The PDK used here is ASAP7 with modified .lib files: the timing, capacitance and power values were changed, while the .lef, .gds and wire RC files are unchanged. All results below are for the modified .lib, and differ from what the original PDK gives.

File: config.mk
export PLATFORM = asap7
export DESIGN_NAME = cpu_boot_loader
export DESIGN_NICKNAME = d
export VERILOG_FILES = /design/src/rtl/cpu_pkg.sv /design/src/rtl/loader_byte_packer.sv /design/src/rtl/cpu_boot_loader.sv
export SDC_FILE = /design/constraint.sdc
export NUM_CORES = 1
export LEC_CHECK = 0
export ABC_AREA = 0
export BC_NLDM_LIB_FILES = /design/modified/asap7sc7p5t_AO_RVT_FF_nldm_211120.lib /design/modified/asap7sc7p5t_INVBUF_RVT_FF_nldm_220122.lib /design/modified/asap7sc7p5t_OA_RVT_FF_nldm_211120.lib /design/modified/asap7sc7p5t_SIMPLE_RVT_FF_nldm_211120.lib /design/modified/asap7sc7p5t_SEQ_RVT_FF_nldm_220123.lib
export BUFFER_PORTS_ARGS = -buffer_cell BUFx4_ASAP7_75t_R
export CAP_MARGIN = 20
export CORE_MARGIN = 0.75
export CORE_UTILIZATION = 50
export CORNER = BC
export DETAILED_ROUTE_END_ITERATION = 10
export HOLD_SLACK_MARGIN = 2.0
export PLACE_DENSITY_LB_ADDON = 0.08
export SLEW_MARGIN = 20
export SYNTH_ARGS = -nofsm -noshare
export SYNTH_HDL_FRONTEND = slang
export SYNTH_HIERARCHICAL = 1
export SYNTH_MINIMUM_KEEP_SIZE = 0
export SYNTH_SLANG_ARGS = --single-unit
File: constraint.sdc
# times in ps, capacitances in fF
create_clock -name clk -period 490 [get_ports clk]
set_input_delay 98 -clock clk [delete_from_list [all_inputs] [get_ports clk]]
set_output_delay 98 -clock clk [all_outputs]
set_load 1 [all_outputs]
File: src/rtl/cpu_pkg.sv
// Shared definitions for the CPU boot loader: state encoding, memory depth and image byte order.
// Optional macro CPU_LOADER_CHECKSUM_EN (used by the loader files) adds a trailing XOR checksum byte.
package cpu_pkg;

  localparam int CPU_IMEM_AW = 10;
  localparam int IMEM_DEPTH  = 2 ** CPU_IMEM_AW;

  localparam int BYTE_W      = 8;
  localparam int WORD_W      = 2 * BYTE_W;
  // Image is big-endian: the high byte of every 16-bit field arrives first.
  localparam int HI_BYTE_LSB = BYTE_W;
  localparam int LO_BYTE_LSB = 0;

  typedef enum logic [2:0] {
    ST_LEN_HI,
    ST_LEN_LO,
    ST_DATA_HI,
    ST_DATA_LO,
    ST_CHECK,
    ST_RUN,
    ST_ERROR
  } loader_state_t;

endpackage

File: src/rtl/loader_byte_packer.sv
// Latches the high byte of a 16-bit field and presents the assembled word alongside the low byte.
// With CPU_LOADER_CHECKSUM_EN defined it also keeps the running XOR of every accepted byte.
module loader_byte_packer
  import cpu_pkg::*;
(
  input  logic              clk,
  input  logic              reset,
  input  logic [BYTE_W-1:0] in_data,
  input  logic              take_hi,
`ifdef CPU_LOADER_CHECKSUM_EN
  input  logic              byte_fire,
  input  logic              clear,
  output logic [BYTE_W-1:0] chk,
`endif
  output logic [WORD_W-1:0] word
);

  logic [BYTE_W-1:0] hi;

  always_ff @(posedge clk) begin
    if (!reset) begin
      hi <= '0;
    end else if (take_hi) begin
      hi <= in_data;
    end
  end

  assign word = (WORD_W'(hi) << HI_BYTE_LSB) | (WORD_W'(in_data) << LO_BYTE_LSB);

`ifdef CPU_LOADER_CHECKSUM_EN
  always_ff @(posedge clk) begin
    if (!reset || clear) begin
      chk <= '0;
    end else if (byte_fire) begin
      chk <= chk ^ in_data;
    end
  end
`endif

endmodule

File: src/rtl/cpu_boot_loader.sv
// Boot loader: holds the CPU in reset, streams a length-prefixed image into instruction RAM, then releases it.
// Optional macro CPU_LOADER_CHECKSUM_EN: a trailing XOR checksum byte must match before the CPU is released.
//
// state      | meaning
// -----------+-------------------------------------------------------------
// ST_LEN_HI  | waiting for high byte of word count
// ST_LEN_LO  | waiting for low byte of word count; range-checked here
// ST_DATA_HI | waiting for high byte of next instruction word
// ST_DATA_LO | waiting for low byte; word is written to RAM
// ST_CHECK   | waiting for checksum byte (checksum builds only)
// ST_RUN     | image loaded, CPU released
// ST_ERROR   | load failed, CPU held in reset until boot
module cpu_boot_loader
  import cpu_pkg::*;
#(
  parameter int IMEM_AW = CPU_IMEM_AW,
  parameter int IMEM_DW = WORD_W
) (
  input  logic               clk,
  input  logic               reset,
  input  logic [7:0]         in_data,
  input  logic               in_valid,
  output logic               in_ready,
  input  logic               boot,
  output logic [IMEM_AW-1:0] imem_addr,
  output logic [IMEM_DW-1:0] imem_wdata,
  output logic               imem_we,
  output logic               cpu_reset,
  output logic               done,
  output logic               error
);

  localparam int DEPTH = 2 ** IMEM_AW;

  loader_state_t     state;
  logic [IMEM_AW:0]  words_left;
  logic [WORD_W-1:0] word;
  logic              fire;
  logic              take_hi;

  assign fire    = in_valid && in_ready;
  assign take_hi = fire && (state == ST_LEN_HI || state == ST_DATA_HI);

`ifdef CPU_LOADER_CHECKSUM_EN
  logic [BYTE_W-1:0] chk;
  logic              clear;

  assign clear = boot && (state == ST_RUN || state == ST_ERROR);

  loader_byte_packer u_packer (
    .clk       (clk),
    .reset     (reset),
    .in_data   (in_data),
    .take_hi   (take_hi),
    .byte_fire (fire),
    .clear     (clear),
    .chk       (chk),
    .word      (word)
  );
`else
  loader_byte_packer u_packer (
    .clk     (clk),
    .reset   (reset),
    .in_data (in_data),
    .take_hi (take_hi),
    .word    (word)
  );
`endif

  always_ff @(posedge clk) begin
    if (!reset) begin
      state      <= ST_LEN_HI;
      in_ready   <= 1'b0;
      cpu_reset  <= 1'b1;
      done       <= 1'b0;
      error      <= 1'b0;
      imem_we    <= 1'b0;
      imem_addr  <= '0;
      imem_wdata <= '0;
      words_left <= '0;
    end else begin
      imem_we <= 1'b0;
      // Address advances in the cycle after each write so it is stable during the strobe.
      if (imem_we) imem_addr <= imem_addr + IMEM_AW'(1);

      case (state)
        ST_LEN_HI: begin
          in_ready <= 1'b1;
          if (fire) state <= ST_LEN_LO;
        end

        ST_LEN_LO: begin
          if (fire) begin
            if (word == '0 || int'(word) > DEPTH) begin
              state    <= ST_ERROR;
              error    <= 1'b1;
              in_ready <= 1'b0;
            end else begin
              words_left <= word[IMEM_AW:0];
              imem_addr  <= '0;
              state      <= ST_DATA_HI;
            end
          end
        end

        ST_DATA_HI: begin
          if (fire) state <= ST_DATA_LO;
        end

        ST_DATA_LO: begin
          if (fire) begin
            imem_we    <= 1'b1;
            imem_wdata <= IMEM_DW'(word);
            words_left <= words_left - (IMEM_AW + 1)'(1);
            if (words_left == (IMEM_AW + 1)'(1)) begin
`ifdef CPU_LOADER_CHECKSUM_EN
              state <= ST_CHECK;
`else
              state     <= ST_RUN;
              in_ready  <= 1'b0;
              cpu_reset <= 1'b0;
              done      <= 1'b1;
`endif
            end else begin
              state <= ST_DATA_HI;
            end
          end
        end

`ifdef CPU_LOADER_CHECKSUM_EN
        ST_CHECK: begin
          if (fire) begin
            in_ready <= 1'b0;
            if (in_data == chk) begin
              state     <= ST_RUN;
              cpu_reset <= 1'b0;
              done      <= 1'b1;
            end else begin
              state <= ST_ERROR;
              error <= 1'b1;
            end
          end
        end
`endif

        ST_RUN, ST_ERROR: begin
          if (boot) begin
            state     <= ST_LEN_HI;
            in_ready  <= 1'b1;
            cpu_reset <= 1'b1;
            done      <= 1'b0;
            error     <= 1'b0;
          end
        end

        default: begin
          state    <= ST_ERROR;
          error    <= 1'b1;
          in_ready <= 1'b0;
        end
      endcase
    end
  end

endmodule
File: asap7_excerpts/config.mk
# Some lines of asap7/config.mk
# The design's config.mk overrides what is set with ?=.
export DONT_USE_CELLS          = *x1p*_ASAP7* *xp*_ASAP7*
export DONT_USE_CELLS          += SDF* ICG*
export IO_PLACER_H             ?= M4
export IO_PLACER_V             ?= M5
export MIN_ROUTING_LAYER       ?= M2
export MIN_CLK_ROUTING_LAYER   ?= M4
export MAX_ROUTING_LAYER       ?= M7
File: asap7_excerpts/tech.lef
# Some lines of asap7/lef/asap7_tech_1x_201209.lef
LAYER M1
  TYPE ROUTING ;
  DIRECTION VERTICAL ;
  PITCH 0.036 ;
  WIDTH 0.018 ;
END M1
LAYER M2
  TYPE ROUTING ;
  DIRECTION HORIZONTAL ;
  WIDTH 0.018 ;
  PITCH 0.045 0.036 ;
END M2
LAYER M3
  TYPE ROUTING ;
  DIRECTION VERTICAL ;
  PITCH 0.036 ;
  WIDTH 0.018 ;
END M3
LAYER M4
  TYPE ROUTING ;
  DIRECTION HORIZONTAL ;
  PITCH 0.048 ;
  WIDTH 0.024 ;
END M4
LAYER M5
  TYPE ROUTING ;
  DIRECTION VERTICAL ;
  PITCH 0.048 ;
  WIDTH 0.024 ;
END M5
LAYER M6
  TYPE ROUTING ;
  DIRECTION HORIZONTAL ;
  PITCH 0.064 ;
  WIDTH 0.032 ;
END M6
LAYER M7
  TYPE ROUTING ;
  DIRECTION VERTICAL ;
  PITCH 0.064 ;
  WIDTH 0.032 ;
  TYPE ROUTING ;
  DIRECTION VERTICAL ;
END M7
# Some lines of asap7/lef/asap7sc7p5t_28_R_1x_220121a.lef
SITE asap7sc7p5t
  CLASS CORE ;
  SIZE 0.054 BY 0.270 ;
END asap7sc7p5t
File: asap7_excerpts/setRC.tcl
# Some lines of asap7/setRC.tcl
# Resistance in kohm and capacitance in fF, per um of wire. Final timing uses extracted values instead.
set_layer_rc -layer M2 -resistance 4.62311E-02 -capacitance 1.84542E-01
set_layer_rc -layer M3 -resistance 3.63251E-02 -capacitance 1.53955E-01
set_layer_rc -layer M4 -resistance 2.03083E-02 -capacitance 1.89434E-01
set_layer_rc -layer M5 -resistance 1.93005E-02 -capacitance 1.71593E-01
set_layer_rc -layer M6 -resistance 1.18619E-02 -capacitance 1.76146E-01
set_layer_rc -layer M7 -resistance 1.25311E-02 -capacitance 1.47030E-01
set_wire_rc -signal -resistance 3.23151E-02 -capacitance 1.73323E-01
set_wire_rc -clock -resistance 5.13971E-02 -capacitance 1.44549E-01
File: asap7_excerpts/modified/cells.lib
/* Modified .lib (not the original ASAP7 values) */
/* An excerpt, not the whole library; the values are the modified ones that the flow read. Cells:
   for some kinds of gate, the type with the most instances after synthesis (run 1). It also covers
   part of the worst setup path after synthesis (run 1). Delay tables are given for some arcs of
   that path, cut to the rows and columns near its slews and loads. Of an arc's conditions, only
   those that set its delay on the path are kept. The other tables are samples, cut to their first
   index points. All files have the units and conditions of the first. Everything else is left out.
   */
/* /design/modified/asap7sc7p5t_AO_RVT_FF_nldm_211120.lib (modified) */
library (asap7sc7p5t_AO_RVT_FF_nldm_211120) {
  delay_model : table_lookup;
  capacitive_load_unit (1,ff);
  leakage_power_unit : "1pW";
  time_unit : "1ps";
  voltage_unit : "1V";
  nom_voltage : 0.77;
  lu_table_template (delay_template_7x7_x1) {
    variable_1 : input_net_transition;
    variable_2 : total_output_net_capacitance;
  }
  power_lut_template (power_template_7x7_x1) {
    variable_1 : input_transition_time;
    variable_2 : total_output_net_capacitance;
  }
  cell (AO21x1_ASAP7_75t_R) {
    area : 0.08748;
    leakage_power () {
      value : 75.4539;
    }
    pin (Y) {
      direction : output;
      function : "(A1 * A2) + (B)";
      internal_power () {
        related_pin : "B";
        when : "(!A1 * !A2)";
        rise_power (power_template_7x7_x1) {
          index_1 ("5, 10");
          index_2 ("0.72, 1.44, 2.88");
          values ( \
            "0.0772291, 0.0808623, 0.0840131", \
            "0.0735208, 0.0765105, 0.0797717" \
          );
        }
      }
    }
    pin (A1) {
      direction : input;
      capacitance : 0.496006;
      rise_capacitance : 0.496006;
      fall_capacitance : 0.489278;
    }
    pin (A2) {
      direction : input;
      capacitance : 0.507338;
      rise_capacitance : 0.507338;
      fall_capacitance : 0.507201;
    }
    pin (B) {
      direction : input;
      capacitance : 0.50757;
      rise_capacitance : 0.501454;
      fall_capacitance : 0.50757;
    }
  }
  cell (AO221x1_ASAP7_75t_R) {
    area : 0.1458;
    pin (Y) {
      direction : output;
      function : "(A1 * A2) + (B1 * B2) + (C)";
      timing () {
        related_pin : "A1";
        timing_sense : positive_unate;
        timing_type : combinational;
        when : "(A2 * B1 * !B2 * !C)";
        cell_fall (delay_template_7x7_x1) {
          index_1 ("20, 40, 80");
          index_2 ("1.44, 2.88");
          values ( \
            "21.0238, 24.5024", \
            "23.2315, 26.7885", \
            "26.5014, 30.1553" \
          );
        }
      }
    }
    pin (A1) {
      direction : input;
      capacitance : 0.419518;
      rise_capacitance : 0.413504;
      fall_capacitance : 0.419518;
    }
    pin (A2) {
      direction : input;
      capacitance : 0.39217;
      rise_capacitance : 0.389894;
      fall_capacitance : 0.39217;
    }
    pin (B1) {
      direction : input;
      capacitance : 0.456348;
      rise_capacitance : 0.456337;
      fall_capacitance : 0.456348;
    }
    pin (B2) {
      direction : input;
      capacitance : 0.430069;
      rise_capacitance : 0.430069;
      fall_capacitance : 0.426009;
    }
    pin (C) {
      direction : input;
      capacitance : 0.42753;
      rise_capacitance : 0.42135;
      fall_capacitance : 0.42753;
    }
  }
}
/* /design/modified/asap7sc7p5t_INVBUF_RVT_FF_nldm_220122.lib (modified) */
library (asap7sc7p5t_INVBUF_RVT_FF_nldm_211120) {
  lu_table_template (delay_template_7x7_x1) {
    variable_1 : input_net_transition;
    variable_2 : total_output_net_capacitance;
  }
  cell (BUFx2_ASAP7_75t_R) {
    area : 0.0729;
    leakage_power () {
      value : 146.124;
    }
    pin (Y) {
      direction : output;
      function : "A";
    }
    pin (A) {
      direction : input;
      capacitance : 0.4097;
      rise_capacitance : 0.4097;
      fall_capacitance : 0.409461;
    }
  }
  cell (BUFx3_ASAP7_75t_R) {
    area : 0.08748;
    pin (Y) {
      direction : output;
      function : "A";
      timing () {
        related_pin : "A";
        timing_sense : positive_unate;
        timing_type : combinational;
        cell_fall (delay_template_7x7_x1) {
          index_1 ("10, 20, 40");
          index_2 ("2.88, 5.76, 11.52, 23.04");
          values ( \
            "12.1666, 14.3072, 18.0989, 25.2799", \
            "14.6002, 16.7448, 20.5466, 27.7219", \
            "18.3229, 20.5626, 24.4392, 31.6485" \
          );
        }
      }
    }
    pin (A) {
      direction : input;
      capacitance : 0.492394;
      rise_capacitance : 0.49229;
      fall_capacitance : 0.492394;
    }
  }
  cell (INVx1_ASAP7_75t_R) {
    area : 0.04374;
    leakage_power () {
      value : 28.0499;
    }
    pin (Y) {
      direction : output;
      function : "!A";
      timing () {
        related_pin : "A";
        timing_sense : negative_unate;
        timing_type : combinational;
        cell_rise (delay_template_7x7_x1) {
          index_1 ("5, 10");
          index_2 ("0.72, 1.44, 2.88");
          values ( \
            "6.74396, 9.30826, 14.3296", \
            "8.66312, 11.4919, 16.4905" \
          );
        }
      }
    }
    pin (A) {
      direction : input;
      capacitance : 0.64953;
      rise_capacitance : 0.649494;
      fall_capacitance : 0.64953;
    }
  }
}
/* /design/modified/asap7sc7p5t_OA_RVT_FF_nldm_211120.lib (modified) */
library (asap7sc7p5t_OA_RVT_FF_nldm_211120) {
  lu_table_template (delay_template_7x7_x1) {
    variable_1 : input_net_transition;
    variable_2 : total_output_net_capacitance;
  }
  power_lut_template (power_template_7x7_x1) {
    variable_1 : input_transition_time;
    variable_2 : total_output_net_capacitance;
  }
  cell (OA211x2_ASAP7_75t_R) {
    area : 0.11664;
    leakage_power () {
      value : 118.66;
    }
    pin (Y) {
      direction : output;
      function : "(A1 * B * C) + (A2 * B * C)";
      timing () {
        related_pin : "A1";
        timing_sense : positive_unate;
        timing_type : combinational;
        cell_rise (delay_template_7x7_x1) {
          index_1 ("5, 10");
          index_2 ("1.44, 2.88, 5.76");
          values ( \
            "24.7795, 28.4717, 34.5697", \
            "26.5967, 30.1664, 36.2938" \
          );
        }
      }
      internal_power () {
        related_pin : "C";
        when : "(!A1 * A2 * B)";
        rise_power (power_template_7x7_x1) {
          index_1 ("5, 10");
          index_2 ("1.44, 2.88");
          values ( \
            "0.135448, 0.138989", \
            "0.134192, 0.137613" \
          );
        }
      }
    }
    pin (A1) {
      direction : input;
      capacitance : 0.508696;
      rise_capacitance : 0.504441;
      fall_capacitance : 0.508696;
    }
    pin (A2) {
      direction : input;
      capacitance : 0.536194;
      rise_capacitance : 0.535863;
      fall_capacitance : 0.536194;
    }
    pin (B) {
      direction : input;
      capacitance : 0.410796;
      rise_capacitance : 0.410796;
      fall_capacitance : 0.404474;
    }
    pin (C) {
      direction : input;
      capacitance : 0.420425;
      rise_capacitance : 0.420425;
      fall_capacitance : 0.412793;
    }
  }
}
/* /design/modified/asap7sc7p5t_SIMPLE_RVT_FF_nldm_211120.lib (modified) */
library (asap7sc7p5t_SIMPLE_RVT_FF_nldm_250407) {
  lu_table_template (delay_template_7x7) {
    variable_1 : input_net_transition;
    variable_2 : total_output_net_capacitance;
  }
  cell (AND3x1_ASAP7_75t_R) {
    area : 0.08748;
    cell_leakage_power : 79.9581;
    leakage_power () {
      value : 79.9581;
    }
    pin (Y) {
      direction : output;
      function : "(A * B * C)";
      timing () {
        related_pin : "A";
        timing_sense : positive_unate;
        timing_type : combinational;
        cell_rise (delay_template_7x7) {
          index_1 ("5, 10, 20");
          index_2 ("0.72, 1.44");
          values ( \
            "12.5068, 14.5395", \
            "13.5039, 15.5253", \
            "15.4803, 17.5123" \
          );
        }
      }
    }
    pin (A) {
      direction : input;
      capacitance : 0.496525;
      rise_capacitance : 0.495841;
      fall_capacitance : 0.496525;
    }
    pin (B) {
      direction : input;
      capacitance : 0.46546;
      rise_capacitance : 0.46546;
      fall_capacitance : 0.45697;
    }
    pin (C) {
      direction : input;
      capacitance : 0.490517;
      rise_capacitance : 0.490517;
      fall_capacitance : 0.481443;
    }
  }
  cell (NAND2x1_ASAP7_75t_R) {
    area : 0.08748;
    cell_leakage_power : 107.344;
    leakage_power () {
      value : 107.344;
    }
    pin (Y) {
      direction : output;
      function : "(!A) + (!B)";
      timing () {
        related_pin : "A";
        timing_sense : negative_unate;
        timing_type : combinational;
        cell_rise (delay_template_7x7) {
          index_1 ("5, 10");
          index_2 ("0.72, 1.44");
          values ( \
            "10.3141, 12.9771", \
            "12.494, 15.1729" \
          );
        }
      }
    }
    pin (A) {
      direction : input;
      capacitance : 1.11135;
      rise_capacitance : 1.11135;
      fall_capacitance : 1.07667;
    }
    pin (B) {
      direction : input;
      capacitance : 1.11297;
      rise_capacitance : 1.11131;
      fall_capacitance : 1.11297;
    }
  }
  cell (NOR2x1_ASAP7_75t_R) {
    area : 0.08748;
    cell_leakage_power : 50.0015;
    leakage_power () {
      value : 50.0015;
    }
    pin (Y) {
      direction : output;
      function : "(!A * !B)";
      timing () {
        related_pin : "A";
        timing_sense : negative_unate;
        timing_type : combinational;
        cell_rise (delay_template_7x7) {
          index_1 ("5, 10");
          index_2 ("0.72, 1.44, 2.88");
          values ( \
            "8.3746, 10.7062, 15.2666", \
            "9.87886, 12.2849, 16.8681" \
          );
        }
      }
    }
    pin (A) {
      direction : input;
      capacitance : 0.784397;
      rise_capacitance : 0.75798;
      fall_capacitance : 0.784397;
    }
    pin (B) {
      direction : input;
      capacitance : 0.795017;
      rise_capacitance : 0.795017;
      fall_capacitance : 0.793606;
    }
  }
  cell (OR3x1_ASAP7_75t_R) {
    area : 0.08748;
    pin (Y) {
      direction : output;
      function : "(A) + (B) + (C)";
      timing () {
        related_pin : "B";
        timing_sense : positive_unate;
        timing_type : combinational;
        cell_fall (delay_template_7x7) {
          index_1 ("10, 20, 40");
          index_2 ("0.72, 1.44");
          values ( \
            "30.4122, 34.2489", \
            "33.7122, 37.5457", \
            "38.9813, 42.941" \
          );
        }
      }
    }
    pin (A) {
      direction : input;
      capacitance : 0.47066;
      rise_capacitance : 0.47066;
      fall_capacitance : 0.469776;
    }
    pin (B) {
      direction : input;
      capacitance : 0.441495;
      rise_capacitance : 0.433051;
      fall_capacitance : 0.441495;
    }
    pin (C) {
      direction : input;
      capacitance : 0.465313;
      rise_capacitance : 0.455877;
      fall_capacitance : 0.465313;
    }
  }
  cell (OR4x1_ASAP7_75t_R) {
    area : 0.10206;
    cell_leakage_power : 94.2403;
    leakage_power () {
      value : 94.2403;
    }
    pin (Y) {
      direction : output;
      function : "(A) + (B) + (C) + (D)";
    }
    pin (A) {
      direction : input;
      capacitance : 0.47299;
      rise_capacitance : 0.47299;
      fall_capacitance : 0.471874;
    }
    pin (B) {
      direction : input;
      capacitance : 0.441824;
      rise_capacitance : 0.433544;
      fall_capacitance : 0.441824;
    }
    pin (C) {
      direction : input;
      capacitance : 0.44088;
      rise_capacitance : 0.43176;
      fall_capacitance : 0.44088;
    }
    pin (D) {
      direction : input;
      capacitance : 0.453919;
      rise_capacitance : 0.444002;
      fall_capacitance : 0.453919;
    }
  }
  cell (OR5x1_ASAP7_75t_R) {
    area : 0.11664;
    pin (Y) {
      direction : output;
      function : "(A) + (B) + (C) + (D) + (E)";
      timing () {
        related_pin : "E";
        timing_sense : positive_unate;
        timing_type : combinational;
        cell_fall (delay_template_7x7) {
          index_1 ("10, 20");
          index_2 ("1.44, 2.88");
          values ( \
            "53.2666, 61.0104", \
            "55.452, 63.185" \
          );
        }
      }
    }
    pin (A) {
      direction : input;
      capacitance : 0.408485;
      rise_capacitance : 0.408485;
      fall_capacitance : 0.407114;
    }
    pin (B) {
      direction : input;
      capacitance : 0.376184;
      rise_capacitance : 0.36798;
      fall_capacitance : 0.376184;
    }
    pin (C) {
      direction : input;
      capacitance : 0.374741;
      rise_capacitance : 0.366139;
      fall_capacitance : 0.374741;
    }
    pin (D) {
      direction : input;
      capacitance : 0.375034;
      rise_capacitance : 0.365764;
      fall_capacitance : 0.375034;
    }
    pin (E) {
      direction : input;
      capacitance : 0.404387;
      rise_capacitance : 0.394527;
      fall_capacitance : 0.404387;
    }
  }
  cell (XNOR2x2_ASAP7_75t_R) {
    area : 0.16038;
    cell_leakage_power : 188.325;
    leakage_power () {
      value : 188.325;
    }
    pin (Y) {
      direction : output;
      function : "(A * B) + (!A * !B)";
      timing () {
        related_pin : "A";
        timing_sense : non_unate;
        timing_type : combinational;
        cell_rise (delay_template_7x7) {
          index_1 ("5, 10, 20");
          index_2 ("1.44, 2.88");
          values ( \
            "21.5647, 23.9228", \
            "22.7663, 25.13", \
            "24.8694, 27.2301" \
          );
        }
      }
    }
    pin (A) {
      direction : input;
      capacitance : 0.919904;
      rise_capacitance : 0.914455;
      fall_capacitance : 0.919904;
    }
    pin (B) {
      direction : input;
      capacitance : 0.862189;
      rise_capacitance : 0.862189;
      fall_capacitance : 0.780484;
    }
  }
}
/* /design/modified/asap7sc7p5t_SEQ_RVT_FF_nldm_220123.lib (modified) */
library (asap7sc7p5t_SEQ_RVT_FF_nldm_220123) {
  lu_table_template (delay_template_7x7) {
    variable_1 : input_net_transition;
    variable_2 : total_output_net_capacitance;
  }
  power_lut_template (passive_power_template_7x1) {
    variable_1 : input_transition_time;
  }
  cell (DFFHQNx1_ASAP7_75t_R) {
    area : 0.2916;
    leakage_power () {
      value : 194.4;
    }
    pin (QN) {
      direction : output;
      function : "IQN";
      timing () {
        related_pin : "CLK";
        timing_sense : non_unate;
        timing_type : rising_edge;
        cell_rise (delay_template_7x7) {
          index_1 ("5, 10, 20");
          index_2 ("0.72, 1.44, 2.88");
          values ( \
            "39.1557, 43.02, 49.3382", \
            "40.9802, 44.7984, 51.1238", \
            "43.9544, 47.821, 54.138" \
          );
        }
      }
    }
    pin (CLK) {
      direction : input;
      capacitance : 0.381067;
      rise_capacitance : 0.377738;
      fall_capacitance : 0.381067;
      internal_power () {
        when : "(!D * !QN)";
        fall_power (passive_power_template_7x1) {
          index_1 ("5, 10");
          values ( \
            "0.394167, 0.390985" \
          );
        }
      }
    }
    pin (D) {
      direction : input;
      capacitance : 0.453585;
      rise_capacitance : 0.453585;
      fall_capacitance : 0.452057;
    }
    ff (IQN,IQNN) {
      clocked_on : "CLK";
      next_state : "!D";
    }
  }
}
The following results are with the modified .lib, not the original.
The excerpt's cells in the synthesized netlist (run 1)
{"cell": "DFFHQNx1", "count": 53, "area_um2": 15.455}
{"cell": "INVx1", "count": 50, "area_um2": 2.187}
{"cell": "BUFx2", "count": 34, "area_um2": 2.479}
{"cell": "AO21x1", "count": 31, "area_um2": 2.712}
{"cell": "OA211x2", "count": 26, "area_um2": 3.033}
{"cell": "AND3x1", "count": 22, "area_um2": 1.925}
{"cell": "NAND2x1", "count": 20, "area_um2": 1.750}
{"cell": "NOR2x1", "count": 19, "area_um2": 1.662}
{"cell": "OR4x1", "count": 6, "area_um2": 0.612}
{"cell": "OR3x1", "count": 6, "area_um2": 0.525}
{"cell": "XNOR2x2", "count": 5, "area_um2": 0.802}
{"cell": "AO221x1", "count": 3, "area_um2": 0.437}
{"cell": "OR5x1", "count": 2, "area_um2": 0.233}
{"cell": "BUFx3", "count": 1, "area_um2": 0.087}
{"cell": "other types (20)", "count": 85, "area_um2": 9.754}
{"cell": "total", "count": 363, "area_um2": 43.653}

Worst setup path after synthesis (run 1), arc by arc
Ideal clock, no wire load.
{"block": "synth_path_start", "path_kind": "input to register", "port_arrival_ps": 98.0}
{"cell": "BUFx2", "arc": "A to Y", "edge_in_out": "fall to fall", "input_transition_ps": 0.0, "load_fF": 1.87, "arc_delay_ps": 9.8, "out_arrival_ps": 107.8}
{"cell": "OR4x1", "arc": "C to Y", "edge_in_out": "fall to fall", "input_transition_ps": 6.3, "load_fF": 1.20, "arc_delay_ps": 40.7, "out_arrival_ps": 148.5}
{"cell": "OR5x1", "arc": "E to Y", "edge_in_out": "fall to fall", "input_transition_ps": 18.7, "load_fF": 2.15, "arc_delay_ps": 58.9, "out_arrival_ps": 207.5}
{"cell": "AO221x1", "arc": "A1 to Y", "edge_in_out": "fall to fall", "input_transition_ps": 28.3, "load_fF": 1.61, "arc_delay_ps": 22.3, "out_arrival_ps": 229.8}
{"cell": "BUFx3", "arc": "A to Y", "edge_in_out": "fall to fall", "input_transition_ps": 11.1, "load_fF": 6.51, "arc_delay_ps": 15.1, "out_arrival_ps": 244.9}
{"cell": "OR3x1", "arc": "B to Y", "edge_in_out": "fall to fall", "input_transition_ps": 11.1, "load_fF": 0.99, "arc_delay_ps": 32.2, "out_arrival_ps": 277.1}
{"cell": "AOI21x1", "arc": "A1 to Y", "edge_in_out": "fall to rise", "input_transition_ps": 14.9, "load_fF": 0.45, "arc_delay_ps": 6.4, "out_arrival_ps": 283.6}
{"block": "synth_path_end", "t_arrival_ps": 283.6, "t_required_ps": 472.4, "slack_ps": 188.9}

The following results are with the modified .lib, not the original.
==> impl_results.rst, run 1 <==
.. list-table::
   :header-rows: 1

   * - Metric
     - Value
   * - Leakage component of the power
     - 40.14 nW
   * - Setup violations, final
     - 0
   * - Horizontal die dimension
     - 10.84 µm
   * - Setup TNS after final layout
     - 0 ps
   * - Residual overflow from global routing
     - 0
   * - Number of buffers inserted during clock tree synthesis
     - 5
   * - Drt drc
     - 0
   * - Syn-to-layout area delta
     - 9.952%
   * - Synthesized area
     - 43.65 µm²
   * - Synth async-reset ratio
     - 0
   * - TritonCTS clock tree
     - built
   * - Multi-input gate area in the final layout
     - 23.30 µm²
   * - Number of max-slew violations in the final report
     - 0
   * - Setup fix buffers added after clock tree synthesis
     - 0
   * - Num ports
     - 43
   * - Worst-path maximum fanout
     - 28
   * - Actual slew at the worst max-slew pin
     - 118.2 ps
   * - Final Hold Violating Endpoints
     - 0
   * - DP HPWL
     - 595.2 µm
   * - Net switching share of the total power
     - 0.4580
   * - Part of the power in registers
     - 0.359
   * - Worst slew slack as a fraction of its limit
     - 0.6308
   * - Place WS
     - 150.4 ps
   * - Largest voltage drop on the vdd net
     - 1.775 mV
   * - Vias in the first global route
     - 2815
   * - Remaining antenna violation count
     - 0
   * - Non-filler instance count after layout
     - 447
   * - Share of power burned in the clock network
     - 0.172
   * - Sequential element share of the synthesized area
     - 0.3540
   * - Buffer type at the clock tree root
     - BUFx2_ASAP7_75t_R
   * - H-tree Lvls
     - 2
   * - Data arrival, critical path
     - 343 ps
   * - Clock transition at the registers of the reported paths
     - 22 ps
   * - Diode insertion count for antenna repair
     - 0
   * - Top library cells by usage in the layout, fill and taps aside
     - 53 x DFFHQNx1_ASAP7_75t_R, 50 x INVx1_ASAP7_75t_R, 42 x BUFx4_ASAP7_75t_R
   * - Violation count after the first detailed-routing iteration
     - 68
   * - Area of the die
     - 117.6 µm²
   * - Post-Layout Inst Area
     - 48.00 µm²
   * - Post-route clock skew
     - 3.016 ps
   * - Final RePlAce weighted congestion
     - 0.5437
   * - Gr usage total
     - 0.08569
   * - Netlist cell types
     - 34
   * - Critical Path Source Type
     - flip-flop
   * - Main flop type after synthesis
     - DFFHQNx1_ASAP7_75t_R
   * - Post-Syn Nets
     - 375
   * - Util after Layout
     - 0.5629
   * - Number of buffers inserted by hold repair at cts
     - 0
   * - Initial Util
     - 0.5120
   * - Synthesis warning total
     - 33
   * - Critical Path RT
     - 521 ps
   * - Unrepaired setup endpoints after global routing
     - false
   * - Bufs on Longest Clock Path
     - 2
   * - Vias
     - 3069
   * - Power share of the combinational group
     - 0.470
   * - Router iterations before antenna repair
     - 3
   * - Area of the core region
     - 85.26 µm²
   * - Total area of sequential cells
     - 15.45 µm²
   * - Cell area after placement
     - 47.39 µm²
   * - Power density normalized to cell area
     - 7375 nW/µm²
   * - Drt wl/cell
     - 1.864 µm
   * - IO buf count
     - 42
   * - Instance count of the mapped netlist
     - 363
   * - Outcome
     - finished clean
   * - Fill cell count
     - 461
   * - Worst Setup Path Type
     - reg -> reg
   * - Maximum number of pins on one net before global-route repair
     - 42
   * - Highest attainable clock frequency
     - 3200 MHz
   * - Number of maximum-capacitance constraint violations
     - 0
   * - Capturing element type of the critical path
     - flip-flop
   * - Wire length of the first global-routing pass
     - 1.344 mm
   * - Cts repair resizes
     - 0
   * - Layout Nets
     - 390
   * - Time the worst path needs with I/O delays and setup
     - 312.5 ps
   * - Standard-cell row count
     - 34
   * - Skew-Pair Late Insertion Delay
     - 31 ps
   * - Total length of routed wires
     - 833 µm
   * - Share of layout cells above drive strength 1
     - 0.3483
   * - Clk sink count
     - 53
   * - Net Switching
     - 0.1621 mW
   * - Register bit total from synthesis
     - 53
   * - Most frequent standard cell in the layout excluding fill and tap cells
     - DFFHQNx1_ASAP7_75t_R
   * - Min-delay worst type
     - reg -> reg
   * - Cell-internal power
     - 0.1918 mW
   * - Final period utilization
     - 0.6377
   * - Post-DR vias/cell
     - 6.866
   * - Syn Area/Cell
     - 0.1203 µm²
   * - Vertical extent of the die
     - 10.84 µm
   * - Post-Place Cells
     - 439
   * - Least setup slack across all paths after layout
     - 177.5 ps
[power groups by stage]
stage,combinational (mW),sequential [mW],clock (mW)
finish,0.166,0.127,0.0607
global route,0.174,0.129,0.0663
CTS,0.166,0.127,0.0616
detailed placement,0.165,0.131,0
global placement,0.165,0.131,0
floorplan,0.162,0.115,0
[Yosys cell counts, types with 2 or more instances]
library cell / count / share of area
XNOR2x2_ASAP7_75t_R: 5 / 0.018
AND5x1_ASAP7_75t_R: 4 / 0.011
AND2x2_ASAP7_75t_R: 17 / 0.034
AND3x1_ASAP7_75t_R: 22 / 0.044
NOR2x1_ASAP7_75t_R: 19 / 0.038
BUFx2_ASAP7_75t_R: 34 / 0.057
AND4x1_ASAP7_75t_R: 6 / 0.014
OR2x2_ASAP7_75t_R: 2 / 0.0040
OA211x2_ASAP7_75t_R: 26 / 0.069
AO32x1_ASAP7_75t_R: 5 / 0.013
AO21x1_ASAP7_75t_R: 31 / 0.062
NAND2x1_ASAP7_75t_R: 20 / 0.040
AOI221x1_ASAP7_75t_R: 2 / 0.0094
XOR2x2_ASAP7_75t_R: 3 / 0.011
INVx1_ASAP7_75t_R: 50 / 0.050
AO221x1_ASAP7_75t_R: 3 / 0.010
OR3x1_ASAP7_75t_R: 6 / 0.012
AOI21x1_ASAP7_75t_R: 10 / 0.027
OA21x2_ASAP7_75t_R: 23 / 0.054
OAI21x1_ASAP7_75t_R: 3 / 0.0080
DFFHQNx1_ASAP7_75t_R: 53 / 0.35
OR5x1_ASAP7_75t_R: 2 / 0.0053
OR4x1_ASAP7_75t_R: 6 / 0.014
[per-stage QoR]
stage | total power [mW] | hold WS (ps)
5_1_grt | 0.3692 | 39.68
2_1_floorplan | 0.2773 | 36.42
4_1_cts | 0.3545 | 38.01
3_3_place_gp | 0.2958 | 37.53
3_5_place_dp | 0.2960 | 37.64
6_report | 0.3540 | 37.72
[worst max-delay path, cell delays in order (launching register included)]
cell                  delay (ps)
DFFHQNx1_ASAP7_75t_R          81
INVx1_ASAP7_75t_R             40
AND4x1_ASAP7_75t_R            62
NAND2x1_ASAP7_75t_R           68
OA211x2_ASAP7_75t_R           54
[layer usage]
metal	routed length, µm	GRT usage	share of wire
M7	0	0	0
M6	0	0	0
M5	20	0.02194	0.024
M4	65	0.02476	0.078
M3	398	0.1662	0.48
M2	349	0.2042	0.42
[area by class of cell]
class | instances | area share
Clock buffer | 6 | 0.01002
Timing Repair Buffer | 44 | 0.09295
Clock inverter | 2 | 0.002734
Tap cell | 68 | 0.04131
Sequential cell | 53 | 0.3220
Multi-Input combinational cell | 224 | 0.4854
Inverter | 50 | 0.04556
[flip-flops by register name (all words and copies together), names as in the netlist]
register / flops
imem_wdata: 16
u_packer/hi: 8
imem_addr: 10
imem_we: 1
error: 1
words_left: 11
in_ready: 1
cpu_reset: 1
done: 1
state: 3
[path summary, 6_finish.rpt]
check | from | to | slack [ps] | cells past startpoint
setup / recovery | state[0]$_SDFFE_PN0P_ | imem_wdata[6]$_SDFFE_PN0P_ | 178 | 4
hold / removal | done$_SDFFE_PN0P_ | done$_SDFFE_PN0P_ | 38 | 1
setup reg to reg | state[0]$_SDFFE_PN0P_ | imem_wdata[6]$_SDFFE_PN0P_ | 178 | 4
hold reg to reg | done$_SDFFE_PN0P_ | done$_SDFFE_PN0P_ | 38 | 1
[kinds of logic (layout without fill, tap and decap cells)]
family | after synthesis | count (layout) | synth area share
buffers and inverters | 86 | 102 | 0.1122
flip-flops | 53 | 53 | 0.3540
XOR/XNOR | 9 | 9 | 0.03340
AND/OR/NAND/NOR | 108 | 108 | 0.2295
AO/OA/AOI/OAI | 107 | 107 | 0.2709
Power figures use the tool's default switching activity.
==> run 2, diff against run 1 <==
Clock period 490 ps to 290 ps, I/O delays scaled along.
The following results are with the modified .lib, not the original.
==> run 2 against run 1 <==
Effect of this change:
- power grew 70%
- combinational power increased by 90%
- clock-buffer cell count is 1 lower
- clock power is 51% higher
- critical endpoint is now words_left[3]$_SDFFE_PN0P_
==> impl_results.rst, run 2 (synthesis gave the netlist of run 1 again) <==
.. list-table::
   :header-rows: 1

   * - Metric
     - Value
   * - Remaining antenna violation count
     - 0 (unchanged)
   * - Total length of routed wires
     - 855 µm (+2.6%)
   * - Num ports
     - 43 (unchanged)
   * - Diode insertion count for antenna repair
     - 0 (unchanged)
   * - IO buf count
     - 42 (unchanged)
   * - Drt wl/cell
     - 1.883 µm (+1.1%)
   * - Time the worst path needs with I/O delays and setup
     - 268.6 ps (-43.89 ps)
   * - M3 Track Usage GR
     - 0.1763 (+0.01005)
   * - Vertical extent of the die
     - 10.84 µm (unchanged)
   * - Global-route layer with the greatest usage
     - M2
   * - Non-filler instance count after layout
     - 454 (+1.6%)
   * - Final Hold Violating Endpoints
     - 0 (unchanged)
   * - Fill cell count
     - 482 (+4.6%)
   * - Clk sink count
     - 53 (unchanged)
   * - Final period utilization
     - 0.9261 (+0.2884)
   * - Skew-Pair Late Insertion Delay
     - 30 ps (about the same)
   * - Util after Layout
     - 0.5696 (+0.006669)
   * - Residual overflow from global routing
     - 0 (unchanged)
   * - Clock transition at the registers of the reported paths
     - 22 ps (about the same)
   * - Worst slew slack as a fraction of its limit
     - 0.7739 (+0.1431)
   * - Top library cells by usage in the layout, fill and taps aside
     - 53 x DFFHQNx1_ASAP7_75t_R, 50 x INVx1_ASAP7_75t_R, 42 x BUFx4_ASAP7_75t_R
   * - M4 track utilization from global routing
     - 0.02242 (-0.002342)
   * - Place WS
     - 11.35 ps (-139.0 ps)
   * - Total power
     - 0.6009 mW (+70%)
   * - Post-DR vias/cell
     - 7.020 (+2.2%)
   * - Capturing element type of the critical path
     - flip-flop
   * - Area of the core region
     - 85.26 µm² (unchanged)
   * - Cts repair resizes
     - 0 (unchanged)
   * - Router iterations before antenna repair
     - 3 (unchanged)
   * - Setup violations, final
     - 0 (unchanged)
   * - Violation count after the first detailed-routing iteration
     - 62 (-8.8%)
   * - Drt drc
     - 0 (unchanged)
   * - Least setup slack across all paths after layout
     - 21.44 ps (-156.1 ps)
   * - Number of buffers inserted during clock tree synthesis
     - 5 (unchanged)
   * - Actual slew at the worst max-slew pin
     - 72.36 ps (-45.79 ps)
   * - Area of the die
     - 117.6 µm² (unchanged)
   * - Power density normalized to cell area
     - 12370 nW/µm² (+68%)
   * - Critical Path RT
     - 313 ps (-208 ps)
   * - Critical Path Source Type
     - flip-flop
   * - Number of maximum-capacitance constraint violations
     - 0 (unchanged)
   * - Leakage component of the power
     - 41.62 nW (+3.7%)
   * - DP HPWL
     - 630 µm (+5.8%)
   * - Most frequent standard cell in the layout excluding fill and tap cells
     - DFFHQNx1_ASAP7_75t_R
   * - Highest attainable clock frequency
     - 3724 MHz (+16%)
   * - Syn-to-layout area delta
     - 11.25%
   * - Worst-path maximum fanout
     - 7 (-75%)
   * - Setup TNS after final layout
     - 0 ps (unchanged)
   * - Outcome
     - finished clean
   * - Largest registers
     - imem_wdata x16, words_left x11, imem_addr x10
   * - Wire length of the first global-routing pass
     - 1.384 mm (+3.0%)
   * - Horizontal die dimension
     - 10.84 µm (unchanged)
   * - Unrepaired setup endpoints after global routing
     - false
   * - Cell area after placement
     - 48.08 µm² (+1.5%)
   * - Biggest register
     - imem_wdata
   * - Worst Setup Path Type
     - reg -> reg
   * - Min-delay worst type
     - reg -> reg
   * - Largest voltage drop on the vdd net
     - 2.996 mV (+69%)
   * - Data arrival, critical path
     - 292 ps (-52 ps)
   * - TritonCTS clock tree
     - built
   * - Number of buffers inserted by hold repair at cts
     - 0 (unchanged)
   * - Bufs on Longest Clock Path
     - 2 (unchanged)
   * - Vias
     - 3187 (+3.8%)
   * - Buffer type at the clock tree root
     - BUFx2_ASAP7_75t_R
   * - Gr usage total
     - 0.08909 (+0.003400)
   * - Initial Util
     - 0.5120 (unchanged)
   * - Post-Place Cells
     - 447 (+1.8%)
   * - Standard-cell row count
     - 34 (unchanged)
   * - Post-route clock skew
     - 3.271 ps (+0.2558 ps)
   * - Layout Nets
     - 398 (+2.1%)
   * - Number of max-slew violations in the final report
     - 0 (unchanged)
   * - Setup fix buffers added after clock tree synthesis
     - 0 (unchanged)
   * - Hold Slack
     - 37.69 ps (-0.02990 ps)
   * - Final RePlAce weighted congestion
     - 0.5646 (+3.8%)
   * - Number of flip-flops in the largest register
     - 16 (unchanged)
   * - Maximum number of pins on one net before global-route repair
     - 42 (unchanged)
   * - Post-Layout Inst Area
     - 48.57 µm² (+1.2%)
   * - Vias in the first global route
     - 2956 (+5.0%)
   * - H-tree Lvls
     - 2 (unchanged)
   * - M2 Resource Use GR
     - 0.2135 (+0.009220)
   * - Share of layout cells above drive strength 1
     - 0.3601 (+0.01182)
[run 2: cell types whose count changed in the layout (fill, tap and decap cells not counted), sizes merged]
cell,change
BUF,+7
[run 2: worst max-delay path, cell delays in order, from the launching register on]
cell and delay, ps:
DFFHQNx1_ASAP7_75t_R 48, INVx1_ASAP7_75t_R 18, OR4x1_ASAP7_75t_R 47, OR5x1_ASAP7_75t_R 54
AO221x1_ASAP7_75t_R 31, NAND2x1_ASAP7_75t_R 28, OA211x2_ASAP7_75t_R 35
[run 2: routing by layer]
| layer | wire (µm) | vias up | part of all wire |
|---|---|---|---|
| M1 | - | 1277 | - |
| M2 | 363 | 1727 | 0.42 |
| M3 | 415 | 154 | 0.49 |
| M4 | 56 | 29 | 0.065 |
| M5 | 19 | 0 | 0.022 |
| M6 | 0 | 0 | 0 |
| M7 | 0 | - | 0 |
[run 2: area by class of cell]
class                   count  area (µm²)  area share
clock buffers               5      0.3645    0.007505
clock inverters             2      0.1166    0.002402
inverters                  50       2.187     0.04503
multi-input cells         224       23.30      0.4797
flip-flops and latches     53       15.45      0.3182
well taps                  68       1.983     0.04083
repair buffers             52       5.161      0.1063
[run 2: path summary, 6_finish.rpt]
check | startpoint | end | slack (ps) | depth (start not counted)
worst max-delay path | u_packer/hi[1]$_SDFFE_PN0P_ | words_left[3]$_SDFFE_PN0P_ | 21 | 6
worst min-delay path | done$_SDFFE_PN0P_ | done$_SDFFE_PN0P_ | 38 | 1
worst max register to register | u_packer/hi[1]$_SDFFE_PN0P_ | words_left[3]$_SDFFE_PN0P_ | 21 | 6
worst min register to register | done$_SDFFE_PN0P_ | done$_SDFFE_PN0P_ | 38 | 1
[run 2: power breakdown]
part | switching (mW) | internal (mW) | total, mW
Clock | 0.0692 | 0.0223 | 0.0915
Sequential | 0.0196 | 0.175 | 0.194
Combinational | 0.186 | 0.129 | 0.315
Total | 0.275 | 0.326 | 0.601
==> run 3, diff against run 2 <==
Settings changed: CORE_UTILIZATION 50 to 30, REMOVE_ABC_BUFFERS from default to 1.
The following results are with the modified .lib, not the original.
==> run 3 against run 2 <==
Effect of this change:
- sequential share of layout area decreased by 0.64 points
- sequential cell count unchanged
- wire length increased by 14%
- clock power increased by 41%
- global-route usage decreased by 2.0 points
- cell area increased by 2.0%
- hold slack about the same
- via count decreased by 0.85%
- maximum frequency increased by 5.2%
- register-to-register slack improved by 13 ps
- combinational power increased by 3%
- largest cell class unchanged
==> impl_results.rst, run 3 (synthesis gave the netlist of run 1 again) <==
.. list-table::
   :header-rows: 1

   * - Metric
     - Value
   * - Outcome
     - finished clean
   * - Clk sink count
     - 53 (unchanged)
   * - Timing endpoint of the critical path
     - state[2]$_SDFFE_PN0P_
   * - Crit path top cell by count
     - OA211x2_ASAP7_75t_R
   * - Number of flip-flops in the largest register
     - 16 (unchanged)
   * - DR WL M4
     - 61 µm (+8.9%)
   * - Top library cells by usage in the layout, fill and taps aside
     - 53 x DFFHQNx1_ASAP7_75t_R, 50 x INVx1_ASAP7_75t_R, 47 x BUFx4_ASAP7_75t_R
   * - Post-route clock skew
     - 2.935 ps (-0.3362 ps)
   * - Initial Util
     - 0.3051 (-0.2068)
   * - CP Buf/Inv Count
     - 2 (+1)
   * - Actual slew at the worst max-slew pin
     - 108.9 ps (+36.57 ps)
   * - Residual overflow from global routing
     - 0 (unchanged)
   * - Biggest register
     - imem_wdata
   * - Min-delay worst type
     - reg -> reg
   * - Standard-cell row count
     - 44 (+29%)
   * - Final RePlAce weighted congestion
     - 0.5474 (-3.0%)
   * - Number of maximum-capacitance constraint violations
     - 0 (unchanged)
   * - Most frequent standard cell in the layout excluding fill and tap cells
     - DFFHQNx1_ASAP7_75t_R
   * - Setup TNS after final layout
     - 0 ps (unchanged)
   * - Cts repair resizes
     - 0 (unchanged)
   * - Share of layout cells above drive strength 1
     - 0.3634 (+0.003298)
   * - Diode insertion count for antenna repair
     - 0 (unchanged)
   * - Worst-path maximum fanout
     - 4 (-3)
   * - Vertical extent of the die
     - 13.56 µm (+25%)
   * - Drt wl/cell
     - 2.042 µm (+8.4%)
   * - Final Hold Violating Endpoints
     - 0 (unchanged)
   * - H-tree Lvls
     - 2 (unchanged)
   * - Critical Path Source Type
     - flip-flop
   * - Power density normalized to cell area
     - 13060 nW/µm² (+5.5%)
   * - Data arrival, critical path
     - 281 ps (-11 ps)
   * - Reg-to-Reg Start
     - u_packer/hi[1]$_SDFFE_PN0P_
   * - Reg-to-reg endpoint
     - state[2]$_SDFFE_PN0P_
   * - Crit path largest cell delay
     - 53 ps (about the same)
   * - Capturing element type of the critical path
     - flip-flop
   * - Vias in the first global route
     - 3118 (+5.5%)
   * - Final period utilization
     - 0.8806 (-0.04549)
   * - Setup violations, final
     - 0 (unchanged)
   * - Largest voltage drop on the vdd net
     - 2.747 mV (-8.3%)
   * - Buffer type at the clock tree root
     - BUFx4_ASAP7_75t_R
   * - Clock transition at the registers of the reported paths
     - 16 ps (-6 ps)
   * - DP HPWL
     - 693.8 µm (+10%)
   * - Violation count after the first detailed-routing iteration
     - 128 (+110%)
   * - Cells on worst reg2reg path
     - 7 (+1)
   * - Leakage component of the power
     - 42.19 nW (+1.4%)
   * - Remaining antenna violation count
     - 0 (unchanged)
   * - Unrepaired setup endpoints after global routing
     - false
   * - IO buf count
     - 42 (unchanged)
   * - Time the worst path needs with I/O delays and setup
     - 255.4 ps (-13.19 ps)
   * - Largest registers
     - imem_wdata x16, words_left x11, imem_addr x10
   * - Vias
     - 3160 (-0.85%)
   * - Number of buffers inserted during clock tree synthesis
     - 5 (unchanged)
   * - Critical path startpoint
     - u_packer/hi[1]$_SDFFE_PN0P_
   * - Horizontal die dimension
     - 13.56 µm (+25%)
   * - Area of the core region
     - 143.1 µm² (+68%)
   * - Register-to-register setup slack
     - 35 ps (+13 ps)
   * - Post-Place Cells
     - 468 (+4.7%)
   * - Critical path depth in cells
     - 7 (+1)
   * - Critical path cell sequence
     - INVx1 -> OR4x1 -> OR5x1 -> BUFx3 -> AOI22x1 -> OA211x2 -> OA211x2
   * - Post-DR vias/cell
     - 6.639 (-5.4%)
   * - Gr usage total
     - 0.06880 (-0.02029)
   * - Router iterations before antenna repair
     - 3 (unchanged)
   * - CP delay by family, top
     - simple AND/OR/NAND/NOR gates
   * - Area of the die
     - 183.9 µm² (+56%)
   * - Post-Layout Inst Area
     - 49.56 µm² (+2.0%)
   * - Setup fix buffers added after clock tree synthesis
     - 0 (unchanged)
   * - Slowest cell on the critical path
     - OR5x1_ASAP7_75t_R
   * - Detail Route M3 WL
     - 483 µm (+16%)
   * - Worst Setup Path Type
     - reg -> reg
   * - Skew-Pair Late Insertion Delay
     - 35 ps (+5 ps)
   * - Maximum number of pins on one net before global-route repair
     - 42 (unchanged)
   * - Num ports
     - 43 (unchanged)
   * - Place WS
     - 19.67 ps (+8.314 ps)
   * - Worst slew slack as a fraction of its limit
     - 0.6596 (-0.1143)
   * - TritonCTS clock tree
     - built
   * - Bufs on Longest Clock Path
     - 2 (unchanged)
   * - Layout Nets
     - 399 (+0.25%)
   * - Non-filler instance count after layout
     - 476 (+4.8%)
   * - Least setup slack across all paths after layout
     - 34.63 ps (+13.19 ps)
   * - M2 wire length
     - 401 µm (+10%)
   * - Number of max-slew violations in the final report
     - 0 (unchanged)
   * - Highest attainable clock frequency
     - 3916 MHz (+5.2%)
   * - Total length of routed wires
     - 972 µm (+14%)
   * - Cell area after placement
     - 48.76 µm² (+1.4%)
   * - Syn-to-layout area delta
     - 13.53%
   * - Wire length of the first global-routing pass
     - 1.550 mm (+12%)
   * - Drt drc
     - 0 (unchanged)
   * - Number of buffers inserted by hold repair at cts
     - 0 (unchanged)
   * - Critical Path RT
     - 316 ps (+3 ps)
   * - Topmost layer with routed signal wires
     - M5
==> run 3: through the flow <==
step / hold slack (ps) / power (mW) / utilization
after detailed placement: 38.05 / 0.5266 / 0.3408
after floorplan: 36.42 / 0.4383 / -
after global placement: 37.42 / 0.5278 / 0.3408
final: 37.73 / 0.6472 / 0.3464
after global routing: 40.06 / 0.6811 / 0.3464
after CTS: 38.25 / 0.6533 / 0.3464
==> run 3: layout make-up <==
type	count	area [µm²]
clock buffers	6	0.6269
clock inverters	2	0.1750
fillers	736	93.50
inverters	50	2.187
multi-input cells	224	23.30
flip-flops and latches	53	15.45
well taps	88	2.566
repair buffers	53	5.249
==> run 3: routing by layer <==
metal | up-vias | global-route usage
M1 | 1280 | -
M2 | 1723 | 0.1483
M3 | 129 | 0.1384
M4 | 28 | 0.02649
M5 | 0 | 0.02149
M6 | 0 | 0
M7 | - | 0
==> run 3: how the worst min path moves through the flow <==
stage / startpoint / end / slack [ps] / cells after the start
final: done$_SDFFE_PN0P_ / done$_SDFFE_PN0P_ / 38 / 1
after floorplan: done$_SDFFE_PN0P_ / done$_SDFFE_PN0P_ / 36 / 1
after global placement: done$_SDFFE_PN0P_ / done$_SDFFE_PN0P_ / 37 / 1
after CTS: done$_SDFFE_PN0P_ / done$_SDFFE_PN0P_ / 38 / 1
after global routing: done$_SDFFE_PN0P_ / done$_SDFFE_PN0P_ / 40 / 1
after detailed placement: done$_SDFFE_PN0P_ / done$_SDFFE_PN0P_ / 38 / 1
==> run 3: worst register-to-register path, stage by stage, from the launching register on <==
cell and delay, ps:
DFFHQNx1_ASAP7_75t_R 47, INVx1_ASAP7_75t_R 17, OR4x1_ASAP7_75t_R 47, OR5x1_ASAP7_75t_R 54, BUFx3_ASAP7_75t_R 14, AOI22x1_ASAP7_75t_R 12
OA211x2_ASAP7_75t_R 32, OA211x2_ASAP7_75t_R 25
==> run 3: power breakdown <==
part	internal (mW)	total [mW]	switching [mW]	leakage, nW
combinational	0.134	0.324	0.189	30.1
sequential	0.176	0.195	0.0191	11.2
clock	0.0470	0.129	0.0818	0.898
